==> src/rtl/executor_ula_pkg.sv <==
// Shared definitions for the ALU sequencer: opcodes, FSM states and opcode classifiers.
package ula_pkg;

    localparam int LARGURA     = 16;
    localparam int LARGURA_ULA = 32;

    localparam logic [3:0] OP_ADD = 4'd0;
    localparam logic [3:0] OP_SUB = 4'd1;
    localparam logic [3:0] OP_MUL = 4'd2;
    localparam logic [3:0] OP_AND = 4'd3;
    localparam logic [3:0] OP_OR  = 4'd4;
    localparam logic [3:0] OP_XOR = 4'd5;
    localparam logic [3:0] OP_NOT = 4'd6;
    localparam logic [3:0] OP_NEG = 4'd7;
    localparam logic [3:0] OP_SHL = 4'd8;
    localparam logic [3:0] OP_SHR = 4'd9;
    localparam logic [3:0] OP_EQ  = 4'd10;
    localparam logic [3:0] OP_LTS = 4'd11;

    typedef enum logic [2:0] {
        ST_IDLE,
        ST_POP_A,
        ST_POP_B,
        ST_CAP_A,
        ST_EXEC,
        ST_PUSH,
        ST_ERR
    } estado_t;

    function automatic logic is_unary(input logic [3:0] op);
        return (op == OP_NOT) || (op == OP_NEG);
    endfunction

    function automatic logic is_legal(input logic [3:0] op);
        return op <= OP_LTS;
    endfunction

endpackage

==> src/rtl/executor_ula_if.sv <==
// Bus between the control unit / operand stack and the ALU sequencer.
interface executor_ula_if #(
    parameter int LARGURA     = 16,
    parameter int LARGURA_ULA = 32
) ();
    logic                   start;
    logic [3:0]             opcode;
    logic                   ready;
    logic                   done;
    logic                   err;
    logic                   flag_z;
    logic                   flag_n;
    logic                   flag_c;
    logic                   pilha_pop;
    logic                   pilha_push;
    logic                   pilha_sel;
    logic [LARGURA-1:0]     pilha_dout;
    logic [LARGURA_ULA-1:0] resultado;

    modport slave (
        input  start, opcode, pilha_dout,
        output ready, done, err, flag_z, flag_n, flag_c,
               pilha_pop, pilha_push, pilha_sel, resultado
    );

    modport master (
        output start, opcode, pilha_dout,
        input  ready, done, err, flag_z, flag_n, flag_c,
               pilha_pop, pilha_push, pilha_sel, resultado
    );
endinterface

==> src/rtl/executor_ula_comb.sv <==
// Purely combinational ALU: computes B op A, zero-extended to the result width.
module ula_comb
    import ula_pkg::*;
#(
    parameter int LARGURA     = 16,
    parameter int LARGURA_ULA = 32
) (
    input  logic [LARGURA-1:0]     a,
    input  logic [LARGURA-1:0]     b,
    input  logic [3:0]             opcode,
    output logic [LARGURA_ULA-1:0] result,
    output logic                   carry
);
    localparam int SH = $clog2(LARGURA);

    logic [LARGURA:0]       soma;
    logic [LARGURA:0]       dif;
    logic [LARGURA_ULA-1:0] prod;
    logic [LARGURA-1:0]     nao;
    logic [LARGURA-1:0]     neg;
    logic [LARGURA-1:0]     shl;
    logic [LARGURA-1:0]     shr;

    // Narrow intermediates keep inversion/negation from leaking into the upper result bits.
    assign soma = {1'b0, b} + {1'b0, a};
    assign dif  = {1'b0, b} - {1'b0, a};
    assign prod = LARGURA_ULA'(b) * LARGURA_ULA'(a);
    assign nao  = ~a;
    assign neg  = -a;
    assign shl  = b << a[SH-1:0];
    assign shr  = b >> a[SH-1:0];

    always_comb begin
        result = '0;
        carry  = 1'b0;
        case (opcode)
            OP_ADD: begin result = LARGURA_ULA'(soma); carry = soma[LARGURA]; end
            OP_SUB: begin result = LARGURA_ULA'(dif);  carry = dif[LARGURA];  end
            OP_MUL: begin result = prod; carry = |prod[LARGURA_ULA-1:LARGURA]; end
            OP_AND: result = LARGURA_ULA'(b & a);
            OP_OR:  result = LARGURA_ULA'(b | a);
            OP_XOR: result = LARGURA_ULA'(b ^ a);
            OP_NOT: result = LARGURA_ULA'(nao);
            OP_NEG: result = LARGURA_ULA'(neg);
            OP_SHL: result = LARGURA_ULA'(shl);
            OP_SHR: result = LARGURA_ULA'(shr);
            OP_EQ:  result[0] = (b == a);
            OP_LTS: result[0] = ($signed(b) < $signed(a));
            default: ;
        endcase
    end
endmodule

==> src/rtl/executor_ula.sv <==
// Sequencer that pops operands from the stack, runs the ALU and pushes the result back.
module executor_ula
    import ula_pkg::*;
#(
    parameter int LARGURA     = 16,
    parameter int LARGURA_ULA = 32
) (
    input  logic          clk,
    input  logic          rst,
    executor_ula_if.slave bus
);
    estado_t                state_reg;
    logic [3:0]             op_reg;
    logic [LARGURA-1:0]     a_reg;
    logic [LARGURA_ULA-1:0] resultado_reg;
    logic                   flag_z_reg;
    logic                   flag_n_reg;
    logic                   flag_c_reg;
    logic [LARGURA_ULA-1:0] alu_res;
    logic                   alu_carry;

    // B is taken straight from the stack output in EXEC, so no extra capture cycle is needed.
    ula_comb #(
        .LARGURA     (LARGURA),
        .LARGURA_ULA (LARGURA_ULA)
    ) u_ula (
        .a      (a_reg),
        .b      (bus.pilha_dout),
        .opcode (op_reg),
        .result (alu_res),
        .carry  (alu_carry)
    );

    always_ff @(posedge clk or negedge rst) begin
        if (!rst) begin
            state_reg     <= ST_IDLE;
            op_reg        <= '0;
            a_reg         <= '0;
            resultado_reg <= '0;
            flag_z_reg    <= 1'b1;
            flag_n_reg    <= 1'b0;
            flag_c_reg    <= 1'b0;
        end else begin
            case (state_reg)
                ST_IDLE: begin
                    if (bus.start) begin
                        if (is_legal(bus.opcode)) begin
                            op_reg    <= bus.opcode;
                            state_reg <= ST_POP_A;
                        end else begin
                            state_reg <= ST_ERR;
                        end
                    end
                end
                ST_POP_A: state_reg <= is_unary(op_reg) ? ST_CAP_A : ST_POP_B;
                ST_POP_B, ST_CAP_A: begin
                    a_reg     <= bus.pilha_dout;
                    state_reg <= ST_EXEC;
                end
                ST_EXEC: begin
                    resultado_reg <= alu_res;
                    flag_z_reg    <= (alu_res[LARGURA-1:0] == '0);
                    flag_n_reg    <= alu_res[LARGURA-1];
                    flag_c_reg    <= alu_carry;
                    state_reg     <= ST_PUSH;
                end
                default: state_reg <= ST_IDLE;
            endcase
        end
    end

    assign bus.ready      = (state_reg == ST_IDLE);
    assign bus.pilha_pop  = (state_reg == ST_POP_A) || (state_reg == ST_POP_B);
    assign bus.pilha_push = (state_reg == ST_PUSH);
    assign bus.pilha_sel  = (state_reg == ST_PUSH);
    assign bus.done       = (state_reg == ST_PUSH);
    assign bus.err        = (state_reg == ST_ERR);
    assign bus.resultado  = resultado_reg;
    assign bus.flag_z     = flag_z_reg;
    assign bus.flag_n     = flag_n_reg;
    assign bus.flag_c     = flag_c_reg;
endmodule

==> src/flat_wrapper.sv <==
// flat-port wrapper written by rule: the top's interface ports become plain ports
module executor_ula_flat import ula_pkg::*;
#(
    parameter int LARGURA     = 16,
    parameter int LARGURA_ULA = 32
)
  (clk, rst, bus_start, bus_opcode, bus_pilha_dout, bus_ready, bus_done, bus_err, bus_flag_z, bus_flag_n, bus_flag_c, bus_pilha_pop, bus_pilha_push, bus_pilha_sel, bus_resultado);
  executor_ula_if #(.LARGURA(LARGURA), .LARGURA_ULA(LARGURA_ULA)) bus_i ();
  input  logic clk;
  input  logic rst;
  input wire logic [$bits(bus_i.start)-1:0] bus_start;
  input wire logic [$bits(bus_i.opcode)-1:0] bus_opcode;
  input wire logic [$bits(bus_i.pilha_dout)-1:0] bus_pilha_dout;
  output wire logic [$bits(bus_i.ready)-1:0] bus_ready;
  output wire logic [$bits(bus_i.done)-1:0] bus_done;
  output wire logic [$bits(bus_i.err)-1:0] bus_err;
  output wire logic [$bits(bus_i.flag_z)-1:0] bus_flag_z;
  output wire logic [$bits(bus_i.flag_n)-1:0] bus_flag_n;
  output wire logic [$bits(bus_i.flag_c)-1:0] bus_flag_c;
  output wire logic [$bits(bus_i.pilha_pop)-1:0] bus_pilha_pop;
  output wire logic [$bits(bus_i.pilha_push)-1:0] bus_pilha_push;
  output wire logic [$bits(bus_i.pilha_sel)-1:0] bus_pilha_sel;
  output wire logic [$bits(bus_i.resultado)-1:0] bus_resultado;
  assign bus_i.start = bus_start;
  assign bus_i.opcode = bus_opcode;
  assign bus_i.pilha_dout = bus_pilha_dout;
  assign bus_ready = bus_i.ready;
  assign bus_done = bus_i.done;
  assign bus_err = bus_i.err;
  assign bus_flag_z = bus_i.flag_z;
  assign bus_flag_n = bus_i.flag_n;
  assign bus_flag_c = bus_i.flag_c;
  assign bus_pilha_pop = bus_i.pilha_pop;
  assign bus_pilha_push = bus_i.pilha_push;
  assign bus_pilha_sel = bus_i.pilha_sel;
  assign bus_resultado = bus_i.resultado;
  executor_ula #(.LARGURA(LARGURA), .LARGURA_ULA(LARGURA_ULA)) u_core (.clk(clk), .rst(rst), .bus(bus_i));
endmodule
==> config.mk <==
export PLATFORM = asap7
export DESIGN_NAME = executor_ula_flat
export DESIGN_NICKNAME = d
export VERILOG_FILES = /design/src/rtl/executor_ula_pkg.sv /design/src/rtl/executor_ula_if.sv /design/src/rtl/executor_ula_comb.sv /design/src/rtl/executor_ula.sv /design/src/flat_wrapper.sv
export SDC_FILE = /design/constraint.sdc
export NUM_CORES = 1
export LEC_CHECK = 0
export ABC_AREA = 0
export BUFFER_PORTS_ARGS = -buffer_cell BUFx3_ASAP7_75t_R
export CORE_MARGIN = 1
export CORE_UTILIZATION = 44
export CORNER = TC
export CTS_CLUSTER_DIAMETER = 5
export DETAILED_ROUTE_END_ITERATION = 6
export GPL_TIMING_DRIVEN = 0
export SYNTH_ARGS = -nofsm -noshare
export SYNTH_HDL_FRONTEND = slang
export SYNTH_SLANG_ARGS = --single-unit
export TNS_END_PERCENT = 50
==> constraint.sdc <==
# times in ps, capacitances in fF
create_clock -name clk -period 1080 [get_ports clk]
set_input_delay 108 -clock clk [delete_from_list [all_inputs] [get_ports clk]]
set_output_delay 108 -clock clk [all_outputs]
set_load 0.5 [all_outputs]
==> results of run 1 <==
-- worst max-delay path, stage by stage --
cell and delay, ps:
BUFx3 15, BUFx2 50, BUFx3 45, AND2x2 29, FAx1 54, OR3x1 44
NOR2x1 20, FAx1 57, XNOR2x2 49, FAx1 58, MAJx2 37, MAJx2 28
INVx1 14, FAx1 26, INVx1 21, FAx1 27, MAJx2 37, OA21x2 28
OR3x1 36, AO21x2 31, AND2x4 23, XNOR2x1 21, OR5x1 46, OR5x1 49
OR5x1 51, OR5x1 43, AO21x1 24, AO21x2 23
-- cells by family (layout without fill, tap and decap cells) --
| logic type | Yosys count | after routing |
|---|---|---|
| simple gates | 636 | 636 |
| buf+inv | 528 | 624 |
| compound gates | 414 | 414 |
| fa+ha+maj | 242 | 242 |
| xor+xnor | 168 | 168 |
| flops | 57 | 57 |
| other cells | 1 | 57 |
-- worst max-delay path by stage --
stage                                    to  slack (ps)  depth (start not counted)
final                     u_core.bus.flag_c          27                         28
after global routing      u_core.bus.flag_c          -2                         30
after CTS                 u_core.bus.flag_c         0.1                         30
after detailed placement  u_core.bus.flag_c        -148                         30
after global placement    u_core.bus.flag_c        -146                         30
after floorplan           u_core.bus.flag_c         0.4                         29
-- layout by cell type (no fill, tap or decap), drive strengths merged, types with 59 or more instances in the layout --
| cell type | count |
|---|---|
| INV | 388 |
| AND2 | 261 |
| BUF | 235 |
| FA | 185 |
| NAND2 | 116 |
| XNOR2 | 112 |
| AO21 | 102 |
| OA211 | 70 |
| OA21 | 68 |
| NOR2 | 67 |
| OR3 | 59 |
-- cell type report --
type / instances / area share, %
tie cells: 57 / 1.011
inverters: 382 / 6.876
multi-input cells: 1460 / 72.35
flip-flops and latches: 57 / 8.762
repair buffers: 105 / 3.725
plain buffers: 121 / 4.328
clock buffers: 9 / 0.6385
clock inverters: 7 / 0.3488
well taps: 166 / 1.963
-- metal layers --
metal	track usage [%]	vias to the layer above	wire, µm	share of wire (%)
M1	-	6422	-	-
M2	30.77	10860	2358	35
M3	27.30	1411	3339	50
M4	3.570	120	829	12
M5	2.230	6	146	2.2
M6	0	0	2	0.030
M7	0	-	0	0
-- through the flow --
step | worst slack [ps] | std cells | cell area, µm² | hold WS [ps]
after detailed placement | -148.3 | 2324 | 239.8 | 59.64
after CTS | 0.1288 | 2348 | 244.0 | 59.28
after global placement | -145.7 | 2324 | 239.8 | 59.43
after floorplan | 0.3607 | 2102 | 230.1 | 56.35
final | 26.58 | 2364 | 246.6 | 58.97
after global routing | -2.263 | 2364 | 246.6 | 61.58
-- cell usage after synthesis (2+ instances only) --
| cell type | count |
|---|---|
| AOI221x1 | 8 |
| DFFASRHQNx1 | 57 |
| AND2x2 | 260 |
| OA211x2 | 70 |
| BUFx3 | 11 |
| AND4x1 | 16 |
| AND3x1 | 41 |
| XOR2x2 | 56 |
| INVx1 | 377 |
| OAI22x1 | 4 |
| OA31x2 | 5 |
| OA21x2 | 68 |
| AOI21x1 | 33 |
| BUFx2 | 134 |
| AO32x1 | 23 |
| OR2x2 | 41 |
| OA222x2 | 10 |
| XNOR2x2 | 102 |
| NAND3x1 | 4 |
| OA33x2 | 2 |
| AO21x1 | 101 |
| OAI21x1 | 18 |
| AOI211x1 | 6 |
| AO222x2 | 2 |
| NOR3x1 | 2 |
| AO221x1 | 19 |
| FAx1 | 185 |
| NAND2x1 | 116 |
| AO211x2 | 5 |
| AOI22x1 | 3 |
| AO22x1 | 31 |
| OR3x1 | 59 |
| MAJx2 | 57 |
| NOR2x1 | 67 |
| OA22x2 | 4 |
| XNOR2x1 | 10 |
| AND5x1 | 8 |
| OR5x1 | 11 |
| OR4x1 | 9 |
| INVx2 | 5 |
-- timing repair --
action                                  CTS  global route
pin swaps                                23            29
gates cloned                              0             0
setup buffers                            25            24
resized for setup                        41            37
endpoints found under the setup margin    2             1
==> results.json, run 1 <==
{
  "post-route-period-util_pct": 97.54,
  "crit_fanout": 19,
  "grt_pass1_wl_um": 9882,
  "tritoncts": "done",
  "nets": 2401,
  "drv_cap": 0,
  "setup_tns_ps": 0,
  "arrival_ps": 1105,
  "cts_buffers": 9,
  "drc_errors": 0,
  "track_usage_pct": 13.15,
  "start_util_pct": 44.74,
  "r2r_cells": 27,
  "timing.rr.start": "u_core.a_reg[15]",
  "ios": 64,
  "final_util_pct": 48.52,
  "hpwl_um": 5612,
  "place_congestion": 0.6665,
  "synth_compound_area_share_pct": 21.41,
  "cts.sinks": 57,
  "worstReg2RegEnd": "u_core.bus.flag_c",
  "synth_area_leaders": "FAx1 17%, AND2x2 10%, DFFASRHQNx1 9.5%",
  "synth.yosys.seq_area_share_pct": 9.503,
  "seq_area_um2": 21.61,
  "routed_wl_um": 6677,
  "yosysUniqueCellTypes": 46,
  "max_freq_ghz": 0.9493,
  "hold_path_class": "reg -> reg",
  "reg2reg_setup_slack_ps": 35,
  "synth_comb_area_leader": "simple AND/OR/NAND/NOR gates",
  "grt_overflow": 0,
  "io_buffers": 56,
  "wl_per_cell_um": 2.824,
  "hold_viol_final": 0,
  "min_to": "u_core.bus.resultado[2]",
  "synth_cells": 2046,
  "insertion_delay_ps": 59,
  "crit_start": "bus_pilha_dout[3]",
  "ys_ff_latch": 57,
  "endpoint_kind": "flip-flop",
  "die_h_um": 24.73,
  "synth_xor_area_share_pct": 11.91,
  "postCtsHoldBufs": 0,
  "yosys.area_share.simple_pct": 25.10,
  "die_w_um": 24.73,
  "detail-route-antenna-nets": 0,
  "synth_top_area_share_pct": 16.61,
  "yosysWarnings": 1,
  "multi_input_area_um2": 178.4,
  "diodes": 0,
  "htree_levels": 3,
  "via_count": 18820,
  "clockRootBuffer": "BUFx8",
  "whs_path_depth": 1,
  "required_ps": 1132,
  "syn_area_per_cell_um2": 0.1111,
  "nFillCells": 2809,
  "die-area_um2": 611.7,
  "largest_reg_flops": 32,
  "drt_pre_antenna_iters": 4,
  "critPathLaunchType": "primary input",
  "finClkSkew_ps": 4.121,
  "yosys_most_used_dff": "DFFASRHQNx1",
  "yosysTopAreaCell": "FAx1",
  "clkTransAtPathRegs_ps": 16,
  "status": "completed",
  "drive_above_1_share_pct": 42.90,
  "row_count": 83,
  "clockBufferDepth": 2,
  "first_iter_violations": 456,
  "final_max_slew_viol_count": 0,
  "max_slew_margin_pct": 29.61,
  "setup_viol": 0,
  "areaGrowthSynthToFinish_pct": 8.458,
  "synthAdderAreaFrac_pct": 19.90,
  "grt_max_degree": 58,
  "core_um2": 508.3,
  "fin_crit_ps": 1053,
  "worst-setup-path-type": "in -> reg",
  "syn-cell-area_um2": 227.4,
  "grt_pass1_vias": 16530,
  "hold_start": "u_core.bus.resultado[2]",
  "tightest_slew_ps": 225.3,
  "ys_async_sr_fraction_pct": 100.0,
  "via_per_inst": 7.962
}
Power of run 1 is not shown: default switching activity piles up to over one toggle a cycle in this logic, so the estimate is an artifact.
==> run 2: changes to the inputs <==
--- a/config.mk
+++ b/config.mk
@@ -6,13 +6,14 @@
 export NUM_CORES = 1
 export LEC_CHECK = 0
 export ABC_AREA = 0
-export BUFFER_PORTS_ARGS = -buffer_cell BUFx3_ASAP7_75t_R
 export CORE_MARGIN = 1
 export CORE_UTILIZATION = 44
 export CORNER = TC
 export CTS_CLUSTER_DIAMETER = 5
 export DETAILED_ROUTE_END_ITERATION = 6
+export DONT_BUFFER_PORTS = 1
 export GPL_TIMING_DRIVEN = 0
+export PLACE_DENSITY_LB_ADDON = 0.05
 export SYNTH_ARGS = -nofsm -noshare
 export SYNTH_HDL_FRONTEND = slang
 export SYNTH_SLANG_ARGS = --single-unit
==> results.json, run 2 (same netlist as run 1, synthesis figures left out) <==
{
  "post-route-period-util_pct": 97.27,
  "first_iter_violations": 418,
  "r2r_cells": 32,
  "via_count": 18600,
  "drt_pre_antenna_iters": 4,
  "drc_errors": 0,
  "largest_reg_flops": 32,
  "setup_viol": 0,
  "hpwl_um": 5781,
  "place_congestion": 0.6722,
  "areaGrowthSynthToFinish_pct": 7.400,
  "diodes": 0,
  "routed_wl_um": 6976,
  "reg2reg_setup_slack_ps": 32,
  "arrival_ps": 1101,
  "die-area_um2": 611.7,
  "via_per_inst": 7.975,
  "whs_ps": 26.28,
  "tightest_slew_ps": 159.4,
  "core_um2": 508.3,
  "wl_per_cell_um": 2.991,
  "track_usage_pct": 13.76,
  "cts.sinks": 57,
  "crit_fanout": 19,
  "worst-setup-path-type": "in -> reg",
  "place_area_um2": 234.9,
  "detail-route-antenna-nets": 0,
  "mostFrequentLayoutCells": "367 x INVx1, 260 x AND2x2, 185 x FAx1",
  "endpoint_kind": "flip-flop",
  "htree_levels": 3,
  "nFillCells": 2948,
  "required_ps": 1130,
  "row_count": 83,
  "grt_pass1_vias": 16420,
  "finClkSkew_ps": 7.335,
  "hold_viol_final": 0,
  "worstReg2RegEnd": "u_core.bus.flag_c",
  "grt_max_degree": 58,
  "cts_buffers": 9,
  "cp_num_buf_inv": 5,
  "critPathLaunchType": "primary input",
  "clockRootBuffer": "BUFx8",
  "fin_crit_ps": 1050,
  "cp_slowest_stage_delay_ps": 57,
  "io_buffers": 0,
  "die_w_um": 24.73,
  "max_slew_margin_pct": 50.19,
  "start_util_pct": 44.74,
  "timing.rr.start": "u_core.a_reg[5]",
  "fin_area_um2": 244.2,
  "tritoncts": "done",
  "drv_cap": 0,
  "hold_path_class": "in -> async",
  "grt_overflow": 0,
  "clockBufferDepth": 2,
  "status": "completed",
  "final_max_slew_viol_count": 0,
  "ios": 64,
  "grt_pass1_wl_um": 10210,
  "crit_path_frequent_cell": "FAx1",
  "die_h_um": 24.73,
  "insertion_delay_ps": 62,
  "max_freq_ghz": 0.9519,
  "clkTransAtPathRegs_ps": 17,
  "cp_slowest_cell": "FAx1",
  "postCtsHoldBufs": 0,
  "nets": 2369,
  "final_util_pct": 48.05,
  "setup_tns_ps": 0,
  "final_common_cell": "INVx1",
  "critical-path-top-delay-family": "simple AND/OR/NAND/NOR gates",
  "drive_above_1_share_pct": 42.24
}
## run 2: worst register-to-register path, delay by kind of cell, from the launching register on
kind	cells	stage delay, ps
simple gates	8	309
fa+ha+maj	8	294
buf+inv	10	205
compound gates	4	102
flops	1	67
xor+xnor	2	63
## run 2: final cells by class
cell class              count  area, µm²  share of cell area (%)
well taps                 166      4.841                   1.982
multi-input cells        1460      178.3                   73.01
plain buffers             127      11.61                   4.753
clock buffers              11      1.954                  0.8000
repair buffers             67      5.890                   2.412
flip-flops and latches     57      21.61                   8.848
tie cells                  57      2.493                   1.021
clock inverters             5     0.4520                  0.1851
inverters                 382      17.06                   6.986
## run 2: worst max path at each step
| stage | startpoint | to | cells after the start |
|---|---|---|---|
| 2_1_floorplan | bus_pilha_dout[0] | u_core.bus.flag_c | 29 |
| 3_3_place_gp | u_core.a_reg[2] | u_core.bus.flag_c | 32 |
| 3_5_place_dp | u_core.a_reg[1] | u_core.bus.flag_c | 30 |
| 4_1_cts | u_core.a_reg[5] | u_core.bus.flag_c | 32 |
| 5_1_grt | u_core.a_reg[2] | u_core.bus.flag_c | 32 |
| 6_report | bus_pilha_dout[3] | u_core.bus.flag_c | 28 |
## run 2: metal layers
layer | part of all wire [%] | wire length [µm] | track usage, % | vias up
M1 | - | - | - | 6361
M2 | 38 | 2669 | 33.61 | 10840
M3 | 48 | 3374 | 27.71 | 1303
M4 | 12 | 817 | 3.759 | 93
M5 | 1.6 | 114 | 1.802 | 4
M6 | 0 | 0 | 0 | 0
M7 | 0 | 0 | 0 | -
## run 2: metrics by stage
step,setup WS [ps],std cells
after floorplan,0.3607,2102
after global placement,-130.9,2268
after detailed placement,-136.5,2268
after CTS,6.990,2307
after global routing,-1.286,2332
final,29.51,2332
## run 2: repair_timing
action	4_1_cts	5_1_grt
resized for setup	49	46
endpoints found under the setup margin	2	1
pin swaps	29	39
setup buffers	32	33
gates cloned	1	1
Power of run 2 is left out for the same reason.
==> run 3: changes to the inputs <==
--- a/config.mk
+++ b/config.mk
@@ -14,6 +14,7 @@
 export DONT_BUFFER_PORTS = 1
 export GPL_TIMING_DRIVEN = 0
 export PLACE_DENSITY_LB_ADDON = 0.05
+export SETUP_SLACK_MARGIN = 15.0
 export SYNTH_ARGS = -nofsm -noshare
 export SYNTH_HDL_FRONTEND = slang
 export SYNTH_SLANG_ARGS = --single-unit
==> constraint.sdc (replaced) <==
# times in ps, capacitances in fF
create_clock -name clk -period 1083 [get_ports clk]
set_input_delay 108.3 -clock clk [delete_from_list [all_inputs] [get_ports clk]]
set_output_delay 108.3 -clock clk [all_outputs]
set_load 0.5 [all_outputs]
==> results.json, run 3 (same netlist as run 1, synthesis figures left out) <==
{
  "clockRootBuffer": "BUFx8",
  "fin_crit_ps": 1068,
  "io_buffers": 0,
  "max_slew_margin_pct": 47.14,
  "final_max_slew_viol_count": 0,
  "via_count": 18720,
  "start_util_pct": 44.74,
  "crit_path_frequent_cell": "FAx1",
  "cts.sinks": 57,
  "worst-setup-path-type": "in -> reg",
  "post-route-period-util_pct": 98.63,
  "grt_pass1_vias": 16650,
  "rsz0062_at_grt": "yes",
  "required_ps": 1134,
  "clkTransAtPathRegs_ps": 16,
  "nets": 2371,
  "max_freq_ghz": 0.9361,
  "grt_max_degree": 58,
  "grt_overflow": 0,
  "core_um2": 508.3,
  "wl_per_cell_um": 3.027,
  "nFillCells": 2938,
  "die-area_um2": 611.7,
  "insertion_delay_ps": 60,
  "tightest_slew_ps": 169.1,
  "arrival_ps": 1119,
  "drv_cap": 0,
  "track_usage_pct": 13.86,
  "status": "completed",
  "largest_reg_flops": 32,
  "final_util_pct": 48.03,
  "diodes": 0,
  "endpoint_kind": "flip-flop",
  "finClkSkew_ps": 4.777,
  "first_iter_violations": 392,
  "clockBufferDepth": 2,
  "areaGrowthSynthToFinish_pct": 7.368,
  "cp_num_buf_inv": 9,
  "reg2reg_setup_slack_ps": 16,
  "tritoncts": "done",
  "via_per_inst": 8.021,
  "drive_above_1_share_pct": 41.97,
  "detail-route-antenna-nets": 0,
  "drc_errors": 0,
  "drt_pre_antenna_iters": 4,
  "cts_buffers": 9,
  "die_h_um": 24.73,
  "hold_path_class": "in -> async",
  "mostFrequentLayoutCells": "373 x INVx1, 259 x AND2x2, 185 x FAx1",
  "grt_pass1_wl_um": 10270,
  "hpwl_um": 5774,
  "row_count": 83,
  "critical-path-top-delay-family": "simple AND/OR/NAND/NOR gates",
  "cp_slowest_stage_delay_ps": 58,
  "htree_levels": 3,
  "die_w_um": 24.73,
  "postCtsHoldBufs": 0,
  "routed_wl_um": 7066,
  "place_congestion": 0.6730,
  "ios": 64,
  "cp_slowest_cell": "FAx1",
  "setup_viol": 0,
  "final_common_cell": "INVx1",
  "crit_fanout": 10,
  "hold_viol_final": 0,
  "critPathLaunchType": "primary input"
}
run 3: worst paths after layout:
| check | startpoint | to | depth (start not counted) |
|---|---|---|---|
| worst min register to register | u_core.bus.resultado[2] | u_core.bus.resultado[2] | 1 |
| worst min-delay path | rst | u_core.bus.resultado[23] | 0 |
| worst max register to register | u_core.a_reg[2] | u_core.bus.flag_c | 34 |
| worst max-delay path | bus_pilha_dout[5] | u_core.bus.flag_c | 31 |
| min in group clk | bus_opcode[2] | u_core.op_reg[2] | 1 |
| max in group asynchronous | rst | u_core.bus.flag_z | 0 |
run 3: metrics by stage:
stage / std cells / setup slack (ps) / TNS (ps) / hold slack, ps / instance area (µm²)
global route: 2334 / -13.34 / -13.34 / 20.18 / 244.1
global placement: 2268 / -114.4 / -114.4 / 61.00 / 235.1
detailed placement: 2268 / -117.0 / -117.0 / 60.45 / 235.1
floorplan: 2102 / 17.69 / 0 / 56.35 / 230.2
finish: 2334 / 14.79 / 0 / 23.27 / 244.1
CTS: 2320 / 15.26 / 0 / 18.95 / 242.2
run 3: final cells by class:
cell class / instances / area (µm²) / share of cell area, %
Tie cell: 57 / 2.493 / 1.021
Tap cell: 166 / 4.841 / 1.983
Buffer: 146 / 13.14 / 5.381
Clock buffer: 11 / 1.954 / 0.8003
Sequential cell: 57 / 21.61 / 8.851
Inverter: 382 / 16.91 / 6.928
Timing Repair Buffer: 50 / 4.432 / 1.816
Clock inverter: 5 / 0.4520 / 0.1851
Multi-Input combinational cell: 1460 / 178.3 / 73.04
run 3: timing repair:
item | CTS | global route
setup buffers | 36 | 14
pin swaps | 37 | 23
resized for setup | 49 | 23
setup endpoints to repair | 2 | 1
gates cloned | 0 | 0
run 3: metal layers:
metal	track usage, %	routed length (µm)	vias up
M7	0	0	-
M6	0	4	0
M5	2.532	169	4
M4	4.933	897	124
M3	27.21	3331	1369
M2	33.04	2664	10860
M1	-	-	6361
Power of run 3 is left out for the same reason.
